$ cat config.mk
export PLATFORM = asap7
export DESIGN_NAME = irq_ctrl_multi
export DESIGN_NICKNAME = d
export VERILOG_FILES = /design/src/rtl/irq_ctrl_multi.sv
export SDC_FILE = /design/constraint.sdc
export NUM_CORES = 1
export LEC_CHECK = 0
export BUFFER_PORTS_ARGS = -buffer_cell BUFx2_ASAP7_75t_R
export CAP_MARGIN = 20
export CELL_PAD_IN_SITES_DETAIL_PLACEMENT = 1
export CELL_PAD_IN_SITES_GLOBAL_PLACEMENT = 1
export CORE_MARGIN = 2
export CORE_UTILIZATION = 44
export CORNER = TC
export CTS_BUF_LIST = BUFx8_ASAP7_75t_R BUFx16f_ASAP7_75t_R
export DETAILED_ROUTE_END_ITERATION = 10
export HOLD_SLACK_MARGIN = 5.0
export PLACE_DENSITY = 0.92
export RECOVER_POWER = 25
export SLEW_MARGIN = 20
export SYNTH_ARGS = -nofsm -noshare
export SYNTH_HDL_FRONTEND = slang
export SYNTH_SLANG_ARGS = --single-unit
$ cat constraint.sdc
# times in ps, capacitances in fF
create_clock -name i_clk -period 440 [get_ports i_clk]
set_input_delay 22 -clock i_clk [delete_from_list [all_inputs] [get_ports i_clk]]
set_output_delay 22 -clock i_clk [all_outputs]
set_load 0.5 [all_outputs]
$ cat src/rtl/irq_ctrl_multi.sv
// irq_ctrl_multi: N-source interrupt controller feeding the cv32e40p irq vector, with edge/level modes and a config port.
// Optional IRQ_LOSTCNT_EN builds per-source saturating lost-edge counters at config addresses 8+k.
module irq_ctrl_multi #(
    parameter int NUM_SRC     = 8,
    parameter int IRQ_BASE    = 16,
    parameter int SYNC_STAGES = 2,
    parameter int TIMER_BIT   = 7
) (
    input  logic               i_clk,
    input  logic               i_rst_n,
    input  logic [NUM_SRC-1:0] i_irq,
    input  logic               i_irq_timer,
    output logic [31:0]        o_irq,
    input  logic               i_irq_ack,
    input  logic [4:0]         i_irq_id,
    input  logic               i_cfg_wren,
    input  logic               i_cfg_rden,
    input  logic [5:0]         i_cfg_addr,
    input  logic [31:0]        i_cfg_wdata,
    output logic               o_cfg_rvalid,
    output logic [31:0]        o_cfg_rdata
);
    localparam int N = NUM_SRC + 1;

    // The timer rides along as the top bit: enable forced on, mode forced edge.
    logic [N-1:0] raw, s, prev_q, pend_q, pend_d, ev, ack_hit, w1c, en_full, mode_full, hit;
    logic [NUM_SRC-1:0] en_q, en_d, mode_q, mode_d;
    logic [31:0] irq_q, irq_d, rdata_q, rdata_d, rd;
    logic rvalid_q, rvalid_d;
    logic unused_wdata;

    assign raw = {i_irq_timer, i_irq};
    assign unused_wdata = ^i_cfg_wdata;
    assign o_irq = irq_q;
    assign o_cfg_rdata = rdata_q;
    assign o_cfg_rvalid = rvalid_q;

    generate
        if (SYNC_STAGES == 0) begin : g_nosync
            assign s = raw;
        end else begin : g_sync
            logic [N-1:0] sync_q [SYNC_STAGES];
            always_ff @(posedge i_clk or negedge i_rst_n) begin
                if (!i_rst_n) begin
                    for (int i = 0; i < SYNC_STAGES; i++) sync_q[i] <= '0;
                end else begin
                    sync_q[0] <= raw;
                    for (int i = 1; i < SYNC_STAGES; i++) sync_q[i] <= sync_q[i-1];
                end
            end
            assign s = sync_q[SYNC_STAGES-1];
        end
    endgenerate

    always_comb begin
        en_full   = {1'b1, en_q};
        mode_full = {1'b0, mode_q};
        ev        = s & (~prev_q | mode_full);
        for (int k = 0; k < N; k++)
            ack_hit[k] = i_irq_ack && (i_irq_id == 5'(k == NUM_SRC ? TIMER_BIT : IRQ_BASE + k));
        w1c    = {1'b0, (i_cfg_wren && i_cfg_addr == 6'd2) ? i_cfg_wdata[NUM_SRC-1:0] : {NUM_SRC{1'b0}}};
        pend_d = (pend_q & ~(ack_hit | w1c)) | ev;
        // An event landing with its own ack keeps the output up rather than blinking it.
        hit   = en_full & ((pend_q & ~ack_hit) | (ev & ack_hit));
        irq_d = '0;
        for (int k = 0; k < NUM_SRC; k++) irq_d[IRQ_BASE+k] = hit[k];
        irq_d[TIMER_BIT] = hit[NUM_SRC];
        en_d   = (i_cfg_wren && i_cfg_addr == 6'd0) ? i_cfg_wdata[NUM_SRC-1:0] : en_q;
        mode_d = (i_cfg_wren && i_cfg_addr == 6'd1) ? i_cfg_wdata[NUM_SRC-1:0] : mode_q;
    end

`ifdef IRQ_LOSTCNT_EN
    logic [7:0] cnt_q [NUM_SRC];
    logic [7:0] cnt_d [NUM_SRC];

    always_comb begin
        for (int k = 0; k < NUM_SRC; k++)
            cnt_d[k] = (i_cfg_wren && i_cfg_addr == 6'(8 + k)) ? 8'd0 :
                       (ev[k] && !mode_q[k] && pend_q[k] && cnt_q[k] != 8'hff) ? cnt_q[k] + 8'd1 : cnt_q[k];
    end

    always_ff @(posedge i_clk or negedge i_rst_n) begin
        if (!i_rst_n) begin
            for (int k = 0; k < NUM_SRC; k++) cnt_q[k] <= '0;
        end else begin
            for (int k = 0; k < NUM_SRC; k++) cnt_q[k] <= cnt_d[k];
        end
    end
`endif

    always_comb begin
        rd = '0;
        rd[NUM_SRC-1:0] = (i_cfg_addr == 6'd0) ? en_q :
                          (i_cfg_addr == 6'd1) ? mode_q :
                          (i_cfg_addr == 6'd2) ? pend_q[NUM_SRC-1:0] :
                          (i_cfg_addr == 6'd3) ? s[NUM_SRC-1:0] : {NUM_SRC{1'b0}};
`ifdef IRQ_LOSTCNT_EN
        for (int k = 0; k < NUM_SRC; k++)
            if (i_cfg_addr == 6'(8 + k)) rd = {24'd0, cnt_q[k]};
`endif
        rdata_d  = i_cfg_rden ? rd : '0;
        rvalid_d = i_cfg_rden;
    end

    always_ff @(posedge i_clk or negedge i_rst_n) begin
        if (!i_rst_n) begin
            prev_q   <= '0;
            pend_q   <= '0;
            en_q     <= '1;
            mode_q   <= '0;
            irq_q    <= '0;
            rdata_q  <= '0;
            rvalid_q <= 1'b0;
        end else begin
            prev_q   <= s;
            pend_q   <= pend_d;
            en_q     <= en_d;
            mode_q   <= mode_d;
            irq_q    <= irq_d;
            rdata_q  <= rdata_d;
            rvalid_q <= rvalid_d;
        end
    end
endmodule

Word level (Yosys, flattened, before mapping):

Index checks and enable logic that the tools add are counted.
Widths: inputs -> output; s select.

* register bits after elaboration: 70
* input port bits: 57
* output and inout port bits: 65
* word-level logic and storage cells: 52

* equal/unequal tests: 12
* muxes and demuxes: 6
* bitwise logic cells: 12
* reductions and logical operators: 13

Operator list (number)
* $mux 8: 6
* $and 9x9->9: 5
* $eq 5x5->1 const B: 8
* $not 9->9: 3
* $or 9x8->9: 2
* $or 9x9->9: 2
* $eq 6x2->1 const B: 2
* $logic_and 1x1->1: 12
* $eq 6x1->1 const B: 1
* $logic_not 6->1: 1
* $eq 5x3->1 const B: 1

Longest topological paths before layout:

Gate-level depths: netlist of the first run.

* word-level depth: 7
* depth in mapped cells: 8

Worst setup path before layout of the first run:

Ideal clock, no wire load.

* kind: in2reg
* start: input i_cfg_addr[0]
* end: register en_q[5]
* arrival time: 189.2 ps
* required time: 421.2 ps
* slack: 232.1 ps
* stages: 8
* cell sequence: BUFx6f OR2x2 BUFx6f OR3x1 BUFx6f BUFx12f NAND2x1 OA21x2

* word-level cells in the longest chain between the ends: 2

Ends and longest elaborated chain
* from (decl): RTL line 18 `input logic [5:0] i_cfg_addr,`
* $logic_not 6->1: RTL line 68 `en_d = (i_cfg_wren && i_cfg_addr == 6'd0) ? i_cfg_wdata[NUM_SRC-1:0] : en_q;`
* $logic_and 1x1->1: RTL line 68
* to (signal assigned): RTL line 117 `en_q <= en_d;`
* to (decl): RTL line 27 `logic [NUM_SRC-1:0] en_q, en_d, mode_q, mode_d;`

No other way between the ends.
A chain may end at the register's enable or synchronous reset.

Worst setup path in the final report of the first run:

* start: input i_cfg_addr[0]
* end: register mode_q[5]

* word-level cells in the longest chain between the ends: 2

Ends and longest elaborated chain
* $eq 6x1->1: RTL line 69 `mode_d = (i_cfg_wren && i_cfg_addr == 6'd1) ? i_cfg_wdata[NUM_SRC-1:0] : mode_q;`
* $logic_and 1x1->1: RTL line 69
* to (signal assigned): RTL line 118 `mode_q <= mode_d;`
* to (decl): RTL line 27

No other way between the ends.

==> results of run 1 <==
[placed cells by master (no fill, tap or decap), drive strengths merged]
cell type	Yosys	layout
AND5	1	1
OA211	2	2
OAI21	16	16
DFFASRHQN	70	70
AO32	6	6
OA21	22	22
NAND2	33	33
OR4	5	5
AND4	12	12
AO21	12	12
AND2	6	6
AND3	3	3
OR5	2	2
OR3	6	6
NOR2	8	8
INV	54	56
BUF	58	104
AOI211	1	1
AOI21	7	7
OR2	5	5
TIELO	1	47
NOR3	1	1
TIEHI	1	70
[state kept, by name, indices dropped and copies added (netlist names)]
signal	flops
pend_q	9
prev_q	9
g_sync.sync_q	9
o_cfg_rvalid	1
o_cfg_rdata	8
o_irq	9
s	9
en_q	8
mode_q	8
[repair_timing]
| action | 4_1_cts | 5_1_grt |
|---|---|---|
| endpoints found under the hold margin | 30 | 1 |
| gates resized for setup | 0 | 0 |
| hold buffers | 39 | 1 |
[power breakdown]
| group | internal (W) | leakage, nW | total, W | switching, W |
|---|---|---|---|---|
| registers | 0.000171 | 13.1 | 0.000182 | 0.0000105 |
| clock network | 0.000100 | 3.15 | 0.000163 | 0.0000633 |
| logic | 0.0000284 | 22.6 | 0.0000634 | 0.0000349 |
[cells by family (layout without fill, tap and decap cells)]
kind of cell           count (synthesis)  count (layout)  share of synthesized area [%]
other                                  2             117                         0.1810
flip-flops                            70              70                          54.90
AND/OR/NAND/NOR                       82              82                          15.69
buffers and inverters                112             160                          14.57
AO/OA/AOI/OAI                         66              66                          14.66
[worst reg2reg max path: stages (launching register included)]
cell and delay, ps:
DFFASRHQNx1 66, INVx1 23, OAI21x1 20, OR5x1 52, AOI21x1 14
[final cells by class]
class / count / area [µm²]
Fill cell: 799 / 47.01
Timing Repair Buffer: 91 / 6.648
Clock inverter: 2 / 0.08748
Tie cell: 117 / 5.118
Multi-Input combinational cell: 148 / 14.67
Inverter: 54 / 2.377
Sequential cell: 70 / 26.54
Tap cell: 76 / 2.216
Clock buffer: 13 / 2.274
[worst paths after layout]
kind                             end  slack [ps]  depth (start not counted)
max in group asynchronous  pend_q[5]         302                          3
setup reg to reg           o_irq[20]         244                          4
hold reg to reg                 s[1]          45                          1
min in group asynchronous  prev_q[3]          17                          2
hold / removal             o_irq[20]           9                          3
setup / recovery           mode_q[5]         207                          5
[routing by layer]
metal	vias up	part of all wire, %	global-route usage (%)
M3	280	48	13.51
M2	1805	34	13.43
M4	59	11	2.839
M7	-	0	0
M6	0	0	0
M5	0	5.7	3.268
M1	1219	-	-
[through the flow]
stage,power (W),utilization [%]
detailed placement,0.0002406,51.10
floorplan,0.0002279,-
finish,0.0004083,56.04
CTS,0.0004083,55.97
global route,0.0004219,56.04
global placement,0.0002387,51.10
==> impl_metrics.toml, run 1 <==
[outcome]
status = "complete, no violations"

[cts]
clock-sinks = 70
cts.path.max_buffers = 2
root_buffer = "BUFx8"
cts_buffers = 9
cts_setup_buffers = 0
ctsHtreeMaxLevel = 3
worstSkewPairLatency_ps = 53
clk_pin_slew_ps = 14
cts_tree = "built"

[timing]
holdWs_ps = 8.525
tns_ps = 0
fmax_ghz = 4.286
finClkSkew_ps = 2.807
setup_viol = 0
hold_violations = 0
worst_pin_slew_ps = 220.9
max-slew-margin-rel_pct = 30.97
setup_ws_ps = 206.7
period_share_pct = 53.03
slew_viol_final = 0
period_minus_slack_ps = 233.3
rsz0062_at_grt = "false"

[detailed_routing]
dr.pass1.iters = 4
ant_nets = 0
m4_length_um = 130
wirelength_m2_um = 391
via_count = 3363
drc = 0
route.m3.wl_um = 547
viasPerCell = 5.890
post_drt_wl_per_cell_um = 1.986
routed_wl_mm = 1.134
drtIter0Drc = 50

[synth]
ys_seq_area_share_pct = 54.90
ys_ff_latch = 70
synth_warnings = 1
post_synth_num_cell_types = 27
syn_area_um2 = 48.33
avgSynthCellArea_um2 = 0.1456
synth_area_leaders = "DFFASRHQNx1 (55%), BUFx2 (7.8%), NAND2x1 (6.0%), INVx1 (4.8%), OA21x2 (4.6%)"
synth.top_cell.area_share_pct = 54.90
synth_most_common_cell = "DFFASRHQNx1"
netlist_instances = 332
yosys.area.top_type = "DFFASRHQNx1"
synthArstFlopShare_pct = 100.0
synth_ff_type = "DFFASRHQNx1"
synth_common_cells = "DFFASRHQNx1 (70), INVx1 (53), BUFx2 (52)"

[power_and_ir_drop]
powerDensity_nw_per_um2 = 6814
power.leakage_nw = 38.87
peakVddDrop_mv = 2.695

[floorplan]
die_w_um = 14.48
dieArea_um2 = 209.7
ioPinCount = 122
start_util_pct = 45.20
core_um2 = 106.9
num_rows = 38
chipHeight_um = 14.48

[setup_path]
cp_max_fo = 16
path_buf_inv = 2
end_kind = "flop"
path_class = "in2reg"
max_stage_delay_ps = 96
startpoint = "i_cfg_addr[0]"
cp_cell_sequence = "BUFx2 > INVx2 > OR4x1 > NAND2x1 > OA21x2"
critPathLaunchType = "primary input"
rr_startpoint = "s[4]"
required_ps = 474
cp.arrival_ps = 267
crit_family = "simple AND/OR/NAND/NOR gates"
critPathSlowestCell = "OR4x1"

[placed_design]
pre_cts_ws_ps = 156.1
post-place-cells = 516
dp_hpwl_um = 861
portBuffers = 50
placed_cell_area_um2 = 54.65
routabilityCongestion = 0.5792

[global_route]
grt_first_pass_wirelength_mm = 1.781
grt.overflow.total = 0
grt_pass1_vias = 3286
grt_usage_pct = 6.731
grt_max_degree = 45

[hold_path]
hp-class = "in2reg"
hold_start = "i_irq_id[1]"

[flow_run]
maxCapViolCount = 0

[final_layout]
drive_gt1_share_pct = 28.28
num-nets-final = 548
fin_area_um2 = 59.92
diodes = 0
fin_cells = 571
area_delta_synth_final_pct = 23.98
Power figures use the tool's default switching activity.
==> run 2, diff against run 1 <==
Settings changed: CORE_UTILIZATION 44 to 41, PLACE_DENSITY 0.92 to 0.87.
Clock period 440 ps to 230 ps, I/O delays scaled along.
==> run 2 against run 1 <==
  * Worst setup slack worse by 190 ps
  * Sequential power is 90% higher
  * Global-route usage is 0.15 points lower
  * Combinational power is 100% higher
  * Critical path depth stayed put
  * Power is 79% higher
  * Die area is 5.3% higher
==> impl_metrics.toml, run 2 (synthesis gave the netlist of run 1 again) <==
[detailed_routing]
via_count = 3521
dr.pass1.iters = 3
ant_nets = 0
post_drt_wl_per_cell_um = 1.973
drtIter0Drc = 139
routed_wl_mm = 1.178
viasPerCell = 5.898
drc = 0

[global_route]
m4_usage_pct = 2.340
grt.overflow.total = 0
grt_pass1_vias = 3406
grt_max_degree = 19
m3_usage_pct = 13.25
grt_first_pass_wirelength_mm = 1.859
grt_usage_pct = 6.583
m2_usage_pct = 13.77
top_usage_layer = "M2"

[cts]
cts.repair.resized = 0
clock-sinks = 70
cts_buffers = 9
cts.path.max_buffers = 2
root_buffer = "BUFx8"
hold_buffers = 54
cts_setup_buffers = 0
clk_pin_slew_ps = 15
worstSkewPairLatency_ps = 53
ctsHtreeMaxLevel = 3
cts_tree = "built"

[timing]
slew_viol_final = 0
rsz0062_at_grt = "false"
period_share_pct = 90.70
period_minus_slack_ps = 208.6
hold_violations = 0
max-slew-margin-rel_pct = 72.63
holdWs_ps = 3.954
setup_viol = 0
worst_pin_slew_ps = 87.58
fmax_ghz = 4.794
finClkSkew_ps = 2.660
tns_ps = 0

[floorplan]
start_util_pct = 42.50
core_um2 = 113.7
dieArea_um2 = 220.7
chipHeight_um = 14.86
ioPinCount = 122
num_rows = 39
die_w_um = 14.86

[setup_path]
cp.arrival_ps = 241
cp_max_fo = 2
critPathLaunchType = "flop"
end_kind = "flop"
required_ps = 263
path_class = "reg2reg"

[power_and_ir_drop]
powerDensity_nw_per_um2 = 11940
total_power_w = 0.0007322
power.leakage_nw = 40.49
peakVddDrop_mv = 6.441

[final_layout]
final_util_pct = 53.94
area_delta_synth_final_pct = 26.91
fillCellCount = 854
layout_commonest_cell = "BUFx2"
num-nets-final = 572
drive_gt1_share_pct = 31.21
mostFrequentLayoutCells = "BUFx2 (107), DFFASRHQNx1 (70), TIEHIx1 (70), INVx1 (57), TIELOx1 (47)"
fin_area_um2 = 61.34
diodes = 0

[placed_design]
portBuffers = 50
placed_cell_area_um2 = 55.64
routabilityCongestion = 0.5717
dp_hpwl_um = 882.3

[hold_path]
hp-class = "in2async"

[flow_run]
maxCapViolCount = 0

[outcome]
status = "complete, no violations"
[run 2: cell types whose count changed in the layout (fill, tap and decap cells not counted), sizes merged]
cell,previous run,this run
BUF,104,124
INV,56,60
[run 2: cell type report]
type                    instances  area (µm²)  share of cell area, %
clock inverters                 6      0.2916                 0.4754
inverters                      54       2.377                  3.874
well taps                      78       2.274                  3.708
multi-input cells             148       14.67                  23.91
flip-flops and latches         70       26.54                  43.26
repair buffers                115       8.500                  13.86
tie cells                     117       5.118                  8.343
clock buffers                   9       1.575                  2.567
[run 2: layer usage]
metal	wire length, µm	vias to the layer above
M5	63	2
M1	-	1267
M3	596	275
M6	0	0
M7	0	-
M2	383	1902
M4	136	75
[run 2: stage by stage]
| stage | std cells | setup WS [ps] |
|---|---|---|
| floorplan | 447 | 32.56 |
| global placement | 528 | 27.16 |
| detailed placement | 528 | 24.92 |
| CTS | 597 | 23.25 |
| global route | 597 | 14.47 |
| finish | 597 | 21.39 |
[run 2: path summary, 6_finish.rpt]
kind | start | endpoint | slack (ps) | cells after the start
max in group asynchronous | i_rst_n | s[5] | 145 | 4
setup / recovery | s[4] | o_irq[20] | 21 | 5
setup reg to reg | s[4] | o_irq[20] | 21 | 5
hold / removal | i_rst_n | en_q[2] | 4 | 3
min in group i_clk | i_irq[6] | g_sync.sync_q[15] | 11 | 4
hold reg to reg | g_sync.sync_q[13] | s[4] | 45 | 1
[run 2: power by group]
group / internal [W] / switching (W) / leakage, nW
Clock: 0.000138 / 0.000122 / 2.35
Combinational: 0.0000589 / 0.0000686 / 25.1
Sequential: 0.000327 / 0.0000182 / 13.1
Total: 0.000523 / 0.000209 / 40.5
[run 2: worst max-delay path: stages, from the launching register on]
cell and delay, ps:
DFFASRHQNx1 63, INVx1 21, OAI21x1 20, OR5x1 50, BUFx2 22, AOI21x1 12
